$ cat src/rtl/counter_control.sv
// counter_control: syncs/debounces run and dir buttons, samples max switches, divides clock into enable ticks
module counter_control #(
  parameter int         CLOCK_HZ        = 50_000_000,
  parameter int         TICK_HZ         = 1,
  parameter int         DEBOUNCE_CYCLES = 1_000_000,
  parameter logic [2:0] MAX_DEFAULT     = 3'b101
) (
  input  logic       clock,
  input  logic       reset_n,
  input  logic       btn_run,
  input  logic       btn_dir,
  input  logic [2:0] sw_max,
  output logic       enable,
  output logic       direction,
  output logic [2:0] max_count,
  output logic       running
);
  localparam int DIV = CLOCK_HZ / TICK_HZ;
  localparam int DW  = $clog2(DIV);
  localparam int CW  = $clog2(DEBOUNCE_CYCLES);
  // bit 0 run button, bit 1 dir button, bits 4:2 switches
  logic [4:0] sync1_q, sync1_d, sync2_q, sync2_d;
  logic [1:0] stable_q, stable_d, prev_q, prev_d;
  logic [1:0][CW-1:0] cnt_q, cnt_d;
  logic [DW-1:0] div_q, div_d;
  logic enable_q, enable_d, direction_q, direction_d, running_q, running_d;
  logic [2:0] max_count_q, max_count_d;
  logic run_press, dir_press, tick;
  always_comb begin
    sync1_d = {sw_max, btn_dir, btn_run};
    sync2_d = sync1_q;
    prev_d = stable_q;
    stable_d = stable_q;
    cnt_d = '0;
    for (int i = 0; i < 2; i++) begin
      stable_d[i] = (sync2_q[i] != stable_q[i] && cnt_q[i] == CW'(DEBOUNCE_CYCLES - 1)) ? sync2_q[i] : stable_q[i];
      cnt_d[i] = (sync2_q[i] != stable_q[i] && cnt_q[i] != CW'(DEBOUNCE_CYCLES - 1)) ? cnt_q[i] + CW'(1) : '0;
    end
    run_press = stable_q[0] & ~prev_q[0];
    dir_press = stable_q[1] & ~prev_q[1];
    tick = running_q && div_q == DW'(DIV - 1);
    // a pause press overrides a coinciding tick
    enable_d = tick & ~run_press;
    running_d = running_q ^ run_press;
    direction_d = direction_q ^ dir_press;
    div_d = (!running_q || run_press || tick) ? '0 : div_q + DW'(1);
    max_count_d = running_q ? max_count_q : sync2_q[4:2];
  end
  always_ff @(posedge clock or negedge reset_n)
    if (!reset_n) begin
      sync1_q <= '0;
      sync2_q <= '0;
      stable_q <= '0;
      prev_q <= '0;
      cnt_q <= '0;
      div_q <= '0;
      enable_q <= 1'b0;
      direction_q <= 1'b0;
      running_q <= 1'b0;
      max_count_q <= MAX_DEFAULT;
    end else begin
      sync1_q <= sync1_d;
      sync2_q <= sync2_d;
      stable_q <= stable_d;
      prev_q <= prev_d;
      cnt_q <= cnt_d;
      div_q <= div_d;
      enable_q <= enable_d;
      direction_q <= direction_d;
      running_q <= running_d;
      max_count_q <= max_count_d;
    end
  assign enable = enable_q;
  assign direction = direction_q;
  assign running = running_q;
  assign max_count = max_count_q;
endmodule

$ cat config.mk
export PLATFORM = asap7
export DESIGN_NAME = counter_control
export DESIGN_NICKNAME = d
export VERILOG_FILES = /design/src/rtl/counter_control.sv
export SDC_FILE = /design/constraint.sdc
export NUM_CORES = 1
export LEC_CHECK = 0
export ABC_AREA = 1
export BUFFER_PORTS_ARGS = -buffer_cell BUFx2_ASAP7_75t_R
export CAP_MARGIN = 20
export CORE_UTILIZATION = 31
export CORNER = TC
export CTS_CLUSTER_SIZE = 40
export DETAILED_ROUTE_END_ITERATION = 16
export GPL_ROUTABILITY_DRIVEN = 0
export SLEW_MARGIN = 20
export SYNTH_ARGS = -nofsm -noshare
export SYNTH_HDL_FRONTEND = slang
export SYNTH_SLANG_ARGS = --single-unit
$ cat constraint.sdc
# times in ps, capacitances in fF
create_clock -name clock -period 270 [get_ports clock]
set_input_delay 54 -clock clock [delete_from_list [all_inputs] [get_ports clock]]
set_output_delay 54 -clock clock [all_outputs]
set_load 2 [all_outputs]
==> metrics.yaml, run 1 <==
clocking:
  clkSinkCount: 86
  clockRootBuffer: "BUFx4"
  cts-buffers-inserted: 9
  tritoncts: "done"
  clk_latency_ps: 67
  cts_buffer_depth: 2
  postCtsSetupRepairBufs: 0
  cts_htree_levels: 3
  clkTransAtPathRegs_ps: 30
placement:
  port_buffers: 12
  dpl.hpwl_microns: 861
layout:
  fillers: 1181
  drive_above_1_share: 0.233
  fin_nets: 677
  antenna_cells: 0
  area_growth_pct: 16.7
pwr:
  switching_share: 0.366
  p_sw_mw: 0.180
  combPwrFrac: 0.080
  p_seq_frac: 0.462
  p_leak_nw: 59.6
  finalPower_mw: 0.493
  pwr-share-clk: 0.458
  peakVddDrop_v: 0.00206
  power.density_nw_per_um2: 5520
  p_int_mw: 0.312
floorplanning:
  dieArea_sq_um: 314
  io_pins: 13
  die_h_microns: 17.7
  rows: 57
  coreArea_sq_um: 241
  chipWidth_microns: 17.7
  start_util: 0.317
status:
  status: "finished clean"
route:
  ant_nets: 0
  first_pass_iters: 2
  dr_total_vias: 4554
  wl_m2_microns: 464
  vias_per_cell: 5.77
  wl_m3_microns: 604
  drt_iter0_drc: 69
  drc: 0
  totalWireLength_microns: 1140
  wl_per_cell_microns: 1.45
  wl_m4_microns: 47
logic_synthesis:
  syn-mean-instance-area_sq_um: 0.146
  synth_top_area_share: 0.426
  yosys_warnings: 1
  syn-cell-area_sq_um: 76.5
  synth.distinct_cells: 27
  ys_top_cells_by_area: "DFFASRHQNx1, NOR2x1, NAND2x1"
  synth_area_leader_cell: "DFFASRHQNx1"
  synthCells: 524
  seq_area_frac_synth: 0.426
  ys_ff_latch: 86
grt:
  first_global_vias: 4428
  grt_start_max_net_pins: 33
  grtUsageTotal: 0.0465
  grt_pass1_wl_microns: 1980
  overflow: 0
critical_path:
  critPathKind: "flop to output port"
  worst_ep_required_time_ps: 216
  start_kind: "flop"
  cp_max_fo: 8
  end_kind: "output port"
  arrival_ps: 203
sta:
  skew_ps: 5.39
  setup_viol: 0
  final.period_utilization: 0.953
  fmax_mhz: 3890
  relSlewSlack: 0.686
  rsz0062_at_grt: "no"
  worst-slew-pin-transition_ps: 100
  fin_crit_ps: 257
  finalHoldViolations: 0
  final_max_slew_viol_count: 0
  finalSetupTns_ps: 0
run:
  max-cap-violations: 0
hold_path:
  hold_path_class: "input pin to async pin"
## cells in the mapped netlist, drive strengths merged
cell type  number
INV            57
AND4            7
OA21            1
NAND3          22
XOR2           23
OR2             1
OR4             2
NOR3            8
AND3            8
OR3             2
BUF            16
AND2           12
NAND2          65
DFFASRHQN      86
OAI21          17
AOI21          26
AO21           17
XNOR2          15
NOR2          138
TIEHI           1
## per-stage QoR
step	setup slack, ps	cell area (sq um)	hold slack (ps)	util	std cells
6_report	12.7	89.3	9.40	0.370	789
5_1_grt	1.27	89.3	7.20	0.370	789
4_1_cts	8.99	89.3	8.51	0.370	789
3_5_place_dp	11.5	86.4	47.8	0.359	762
3_3_place_gp	18.3	86.4	46.8	0.359	762
2_1_floorplan	12.1	80.2	27.3	-	609
## sequential cells by signal, summed over array words and instances (netlist names)
signal,cells
prev_q,2
max_count,3
prev_d,2
sync1_q,5
enable,1
sync2_q,5
div_q,26
cnt_q,40
running,1
direction,1
## layout by cell type (no fill, tap or decap), types with 2 or more instances in the layout
cell type and instances:
AND2x2 12, AND3x1 8, AND4x1 7, AO21x1 17, AOI21x1 26, BUFx2 22, BUFx3 40, BUFx4 9
BUFx6f 4, DFFASRHQNx1 86, INVx1 53, INVx2 3, INVx3 4, NAND2x1 61, NAND2x2 4, NAND3x1 22
NOR2x1 123, NOR2x2 15, NOR3x1 8, OAI21x1 17, OR3x1 2, OR4x1 2, TIEHIx1 86, XNOR2x2 15
XOR2x2 23
## power by group through the flow
stage / sequential [mW] / combinational [mW] / clock (mW)
final: 0.228 / 0.0396 / 0.226
after global routing: 0.228 / 0.0426 / 0.244
after CTS: 0.228 / 0.0398 / 0.233
after detailed placement: 0.235 / 0.0370 / 0
after global placement: 0.235 / 0.0365 / 0
after floorplan: 0.235 / 0.0256 / 0
## logic make-up after synthesis
kind of cell,share of synthesized area
DFF,0.426
and+or+nand+nor,0.348
buffers and inverters,0.0596
AOI/OAI and AO/OA,0.0863
xor gates and xnor gates,0.0796
other,0.000572
## repair_timing
item	in CTS	in global routing
setup endpoints to repair	1	0
hold buffers	11	0
gates resized for setup	1	0
endpoints found under the hold margin	32	0
## final cells by class
type | instances | area, sq um | area share
clock buffer | 9 | 0.919 | 0.0103
clock inverter | 7 | 1.11 | 0.0124
inverter | 57 | 2.57 | 0.0287
multi-input combinational | 364 | 39.3 | 0.440
sequential | 86 | 32.6 | 0.365
tap | 114 | 3.32 | 0.0372
tie | 86 | 3.76 | 0.0421
timing repair buffer | 66 | 5.69 | 0.0637
## worst max-delay path, stage by stage, from the launching register on
cell and delay (ps):
DFFASRHQNx1 77, INVx2 30, BUFx2 29
## path summary, 6_finish.rpt
kind                            start          to  slack, ps  cells past startpoint
min reg2reg                sync1_q[2]  sync2_q[2]         43                      1
min                           reset_n   div_q[22]          9                      2
max in group asynchronous     reset_n    cnt_q[8]        174                      3
max reg2reg                  cnt_q[1]   cnt_q[10]         15                      7
min in group clock          sw_max[2]  sync1_q[4]         17                      3
max                           running     running         13                      2
## layer usage
layer	vias to the layer above	GRT usage	part of all wire
M2	2590	0.105	0.41
M7	-	0	0
M4	24	0.0113	0.041
M3	114	0.0957	0.53
M5	0	0.0148	0.022
M1	1826	-	-
M6	0	0	0
(Power assumes the default switching activity.)
==> run 2: changes to the inputs <==
- CORE_ASPECT_RATIO: not set -> 1.2
==> run 2 against run 1 <==
Sequential power barely moved. Clock-buffer cell count rose by 1. Cell area rose by 0.60%. Via count fell by 2.4%. Combinational power barely moved. Power rose by 2.3%. Highest routed layer unchanged.
==> metrics.yaml, run 2 (synthesis gave the netlist of run 1 again) <==
clocking:
  clkTransAtPathRegs_ps: 30
  clkSinkCount: 86
  clk_latency_ps: 69
  cts_htree_levels: 3
  cts-buffers-inserted: 9
  tritoncts: "done"
  cts_buffer_depth: 2
  clockRootBuffer: "BUFx4"
critical_path:
  cp_max_fo: 6
  r2r-end: "div_q[15]"
  r2r_start: "div_q[8]"
  reg2reg_depth: 6
  critPathKind: "flop to flop"
  end_kind: "flop"
  arrival_ps: 310
  r2r_slack_ps: 10
  start_kind: "flop"
  worst_ep_required_time_ps: 320
pwr:
  p_leak_nw: 59.6
  power.density_nw_per_um2: 5610
  peakVddDrop_v: 0.00233
layout:
  final_cell_mix: "NOR2x1, DFFASRHQNx1, TIEHIx1, NAND2x1, INVx1"
  final_common_cell: "NOR2x1"
  antenna_cells: 0
  area_growth_pct: 17.4
  regMostFlops: "cnt_q"
  fin_nets: 675
  reg_top3: "cnt_q x40, div_q x26"
  design_area_sq_um: 89.8
  final_util: 0.369
  drive_above_1_share: 0.229
  largest_reg_flops: 40
route:
  ant_nets: 0
  wl_m3_microns: 634
  totalWireLength_microns: 1160
  first_pass_iters: 3
  wl_m4_microns: 42
  drc: 0
  wl_per_cell_microns: 1.45
  dr_total_vias: 4445
  wl_m2_microns: 454
  drt_iter0_drc: 120
  vias_per_cell: 5.56
floorplanning:
  start_util: 0.314
  die_h_microns: 19.2
  coreArea_sq_um: 243
  chipWidth_microns: 16.3
  rows: 63
  io_pins: 13
  dieArea_sq_um: 314
grt:
  overflow: 0
  grt_start_max_net_pins: 39
  grt_pass1_wl_microns: 2000
  first_global_vias: 4442
  grtUsageTotal: 0.0484
hold_path:
  hold_path_class: "input pin to async pin"
sta:
  fin_crit_ps: 260
  worst-slew-pin-transition_ps: 87.6
  setup_viol: 0
  skew_ps: 5.35
  finalHoldViolations: 0
  fmax_mhz: 3850
  relSlewSlack: 0.726
  rsz0062_at_grt: "no"
  final_max_slew_viol_count: 0
  finalSetupTns_ps: 0
  final.period_utilization: 0.961
placement:
  port_buffers: 12
  dpl.hpwl_microns: 872
  placed_area_sq_um: 86.6
run:
  max-cap-violations: 0
status:
  status: "finished clean"
run 2: cell type report:
type	count	area (sq um)
well taps	126	3.67
multi-input cells	364	39.3
tie cells	86	3.76
inverters	57	2.55
flip-flops and latches	86	32.6
repair buffers	64	5.57
clock inverters	6	1.22
clock buffers	10	1.12
fillers	1194	154
run 2: critical path, cell delays in order, from the launching register on:
cell and delay (ps):
DFFASRHQNx1 86, NOR2x1 24, NAND2x1 26, NOR2x1 20, NAND2x1 32, XNOR2x2 44
NOR2x1 10
run 2: per-layer routing:
metal  up-vias  part of all wire  global-route usage
M1        1822                 -                   -
M2        2511              0.39               0.102
M3          86              0.55               0.104
M4          26             0.036              0.0105
M5           0             0.027              0.0181
M6           0                 0                   0
M7           -                 0                   0
run 2: through the flow:
stage,cells,hold WS (ps),setup slack [ps],total power [mW]
final,799,3.00,10.4,0.504
after global routing,799,1.16,1.15,0.524
after CTS,798,1.74,9.50,0.511
after detailed placement,771,47.7,10.2,0.272
after global placement,771,46.8,13.8,0.272
after floorplan,609,27.3,12.1,0.261
run 2: how the worst max path moves through the flow:
stage / startpoint / cells past startpoint / to / slack (ps)
final: div_q[8] / 6 / div_q[15] / 10
after global routing: div_q[0] / 8 / div_q[24] / 1
after global placement: div_q[0] / 7 / div_q[23] / 14
after CTS: div_q[8] / 6 / div_q[15] / 9
after floorplan: div_q[0] / 6 / div_q[9] / 12
after detailed placement: cnt_q[20] / 7 / cnt_q[38] / 10
run 2: where the power goes:
group	internal, mW	switching [mW]	leakage [nW]
Combinational	0.0124	0.0268	44.8
Clock	0.0897	0.147	2.11
Sequential	0.224	0.00419	12.7
run 2: repair_timing:
| item | CTS | global route |
|---|---|---|
| hold buffers | 11 | 0 |
| setup endpoints to repair | 0 | 3 |
| hold endpoints to repair | 28 | 0 |
| resized for setup | 0 | 0 |
| setup buffers | 0 | 1 |
==> run 3: changes to the inputs <==
- REMOVE_ABC_BUFFERS: not set -> 1
==> run 3 against run 2 <==
Via count grew 3.4%. Sequential cell count is the same. Non-clock buffer count grew 17. Sequential power is essentially flat. Largest power group unchanged.
==> metrics.yaml, run 3 (synthesis gave the netlist of run 1 again) <==
status:
  status: "finished clean"
placement:
  dpl.hpwl_microns: 916
  placed_cells: 779
  port_buffers: 12
sta:
  final.period_utilization: 0.957
  fmax_mhz: 3870
  worst-slew-pin-transition_ps: 131
  finalHoldViolations: 0
  setup_viol: 0
  skew_ps: 5.58
  final_max_slew_viol_count: 0
  relSlewSlack: 0.590
  finalSetupTns_ps: 0
  rsz0062_at_grt: "no"
  fin_crit_ps: 258
clocking:
  clkTransAtPathRegs_ps: 30
  tritoncts: "done"
  cts_buffer_depth: 2
  cts-buffers-inserted: 9
  clkSinkCount: 86
  clk_latency_ps: 67
  clockRootBuffer: "BUFx4"
  cts_htree_levels: 3
critical_path:
  arrival_ps: 321
  cp_max_fo: 5
  reg2reg_depth: 8
  critPathKind: "flop to flop"
  r2r_slack_ps: 12
  end_kind: "flop"
  slowest_stage: "DFFASRHQNx1"
  r2r_start: "div_q[7]"
  r2r-end: "div_q[24]"
  start_kind: "flop"
  critical-path-max-stage-delay_ps: 85
  worst_ep_required_time_ps: 332
  path_cells: "NOR2x1 > NAND2x1 > NOR2x1 > NAND2x1 > BUFx3 > NOR2x1 > NAND2x1 > AOI21x1"
layout:
  final_common_cell: "NOR2x1"
  regMostFlops: "cnt_q"
  antenna_cells: 0
  area_growth_pct: 18.7
  reg_top3: "cnt_q x40, div_q x26"
  fin_cells: 816
  largest_reg_flops: 40
  final_cell_mix: "NOR2x1, DFFASRHQNx1, TIEHIx1, NAND2x1, BUFx3"
  fin_nets: 692
  final_util: 0.373
  drive_above_1_share: 0.249
route:
  first_pass_iters: 3
  dr_total_vias: 4595
  wl_m4_microns: 38
  wl_per_cell_microns: 1.48
  ant_nets: 0
  vias_per_cell: 5.63
  wl_m3_microns: 683
  totalWireLength_microns: 1210
  drt_iter0_drc: 96
  drc: 0
  wl_m2_microns: 454
pwr:
  p_leak_nw: 62.7
  power.density_nw_per_um2: 5600
  peakVddDrop_v: 0.00202
floorplanning:
  coreArea_sq_um: 243
  dieArea_sq_um: 314
  die_h_microns: 19.2
  start_util: 0.314
  chipWidth_microns: 16.3
  rows: 63
  io_pins: 13
hold_path:
  hold_path_class: "input pin to async pin"
run:
  max-cap-violations: 0
grt:
  grt_start_max_net_pins: 32
  grt_pass1_wl_microns: 2080
  overflow: 0
  grtUsageTotal: 0.0506
  first_global_vias: 4647
run 3: cell types whose count changed in the layout (fill, tap and decap cells not counted), sizes merged:
cell	change
BUF	+17
CKINVDC	-2
INV	+2
run 3: power breakdown:
part | internal, mW | switching (mW) | leakage [nW]
sequential | 0.224 | 0.00397 | 12.7
combinational | 0.0145 | 0.0282 | 47.9
clock | 0.0902 | 0.148 | 2.18
run 3: worst max-delay path by stage:
stage	end	slack (ps)	from
floorplan	div_q[10]	-82	div_q[4]
global placement	cnt_q[38]	11	cnt_q[20]
detailed placement	cnt_q[35]	4	cnt_q[20]
CTS	cnt_q[39]	5	cnt_q[20]
global route	div_q[24]	0.9	div_q[0]
finish	div_q[24]	12	div_q[7]
run 3: worst max-delay path, delay by kind of cell (launching register included):
kind / cells / cell delay [ps]
AND/OR/NAND/NOR: 6 / 129
flip-flops: 1 / 85
buffers and inverters: 1 / 28
AO/OA/AOI/OAI: 1 / 10
run 3: area by class of cell:
cell class | instances | area, sq um
Multi-Input combinational cell | 364 | 39.3
Clock inverter | 6 | 0.802
Timing Repair Buffer | 81 | 7.00
Sequential cell | 86 | 32.6
Tie cell | 86 | 3.76
Inverter | 57 | 2.57
Fill cell | 1186 | 153
Clock buffer | 10 | 1.12
Tap cell | 126 | 3.67
run 3: layer usage:
layer,up-vias,part of all wire,GRT usage
M1,1856,-,-
M2,2623,0.38,0.103
M3,91,0.56,0.114
M4,25,0.031,0.00743
M5,0,0.027,0.0195
M6,0,0,0
M7,-,0,0
run 3: through the flow:
step / hold WS, ps / power (mW) / cell area (sq um) / setup slack (ps)
floorplan: 27.3 / 0.258 / 78.2 / -81.9
global placement: 46.8 / 0.272 / 87.2 / 10.5
detailed placement: 47.3 / 0.273 / 87.2 / 3.57
CTS: 10.6 / 0.515 / 89.9 / 5.00
global route: 8.80 / 0.531 / 90.8 / 0.947
finish: 7.61 / 0.509 / 90.8 / 11.6
run 3: repair_timing:
item	CTS	global route
setup endpoints to repair	1	24
gates resized for setup	1	0
pin swaps	0	1
hold endpoints to repair	31	0
hold buffers	11	0
cloned	0	0
setup buffers	0	10
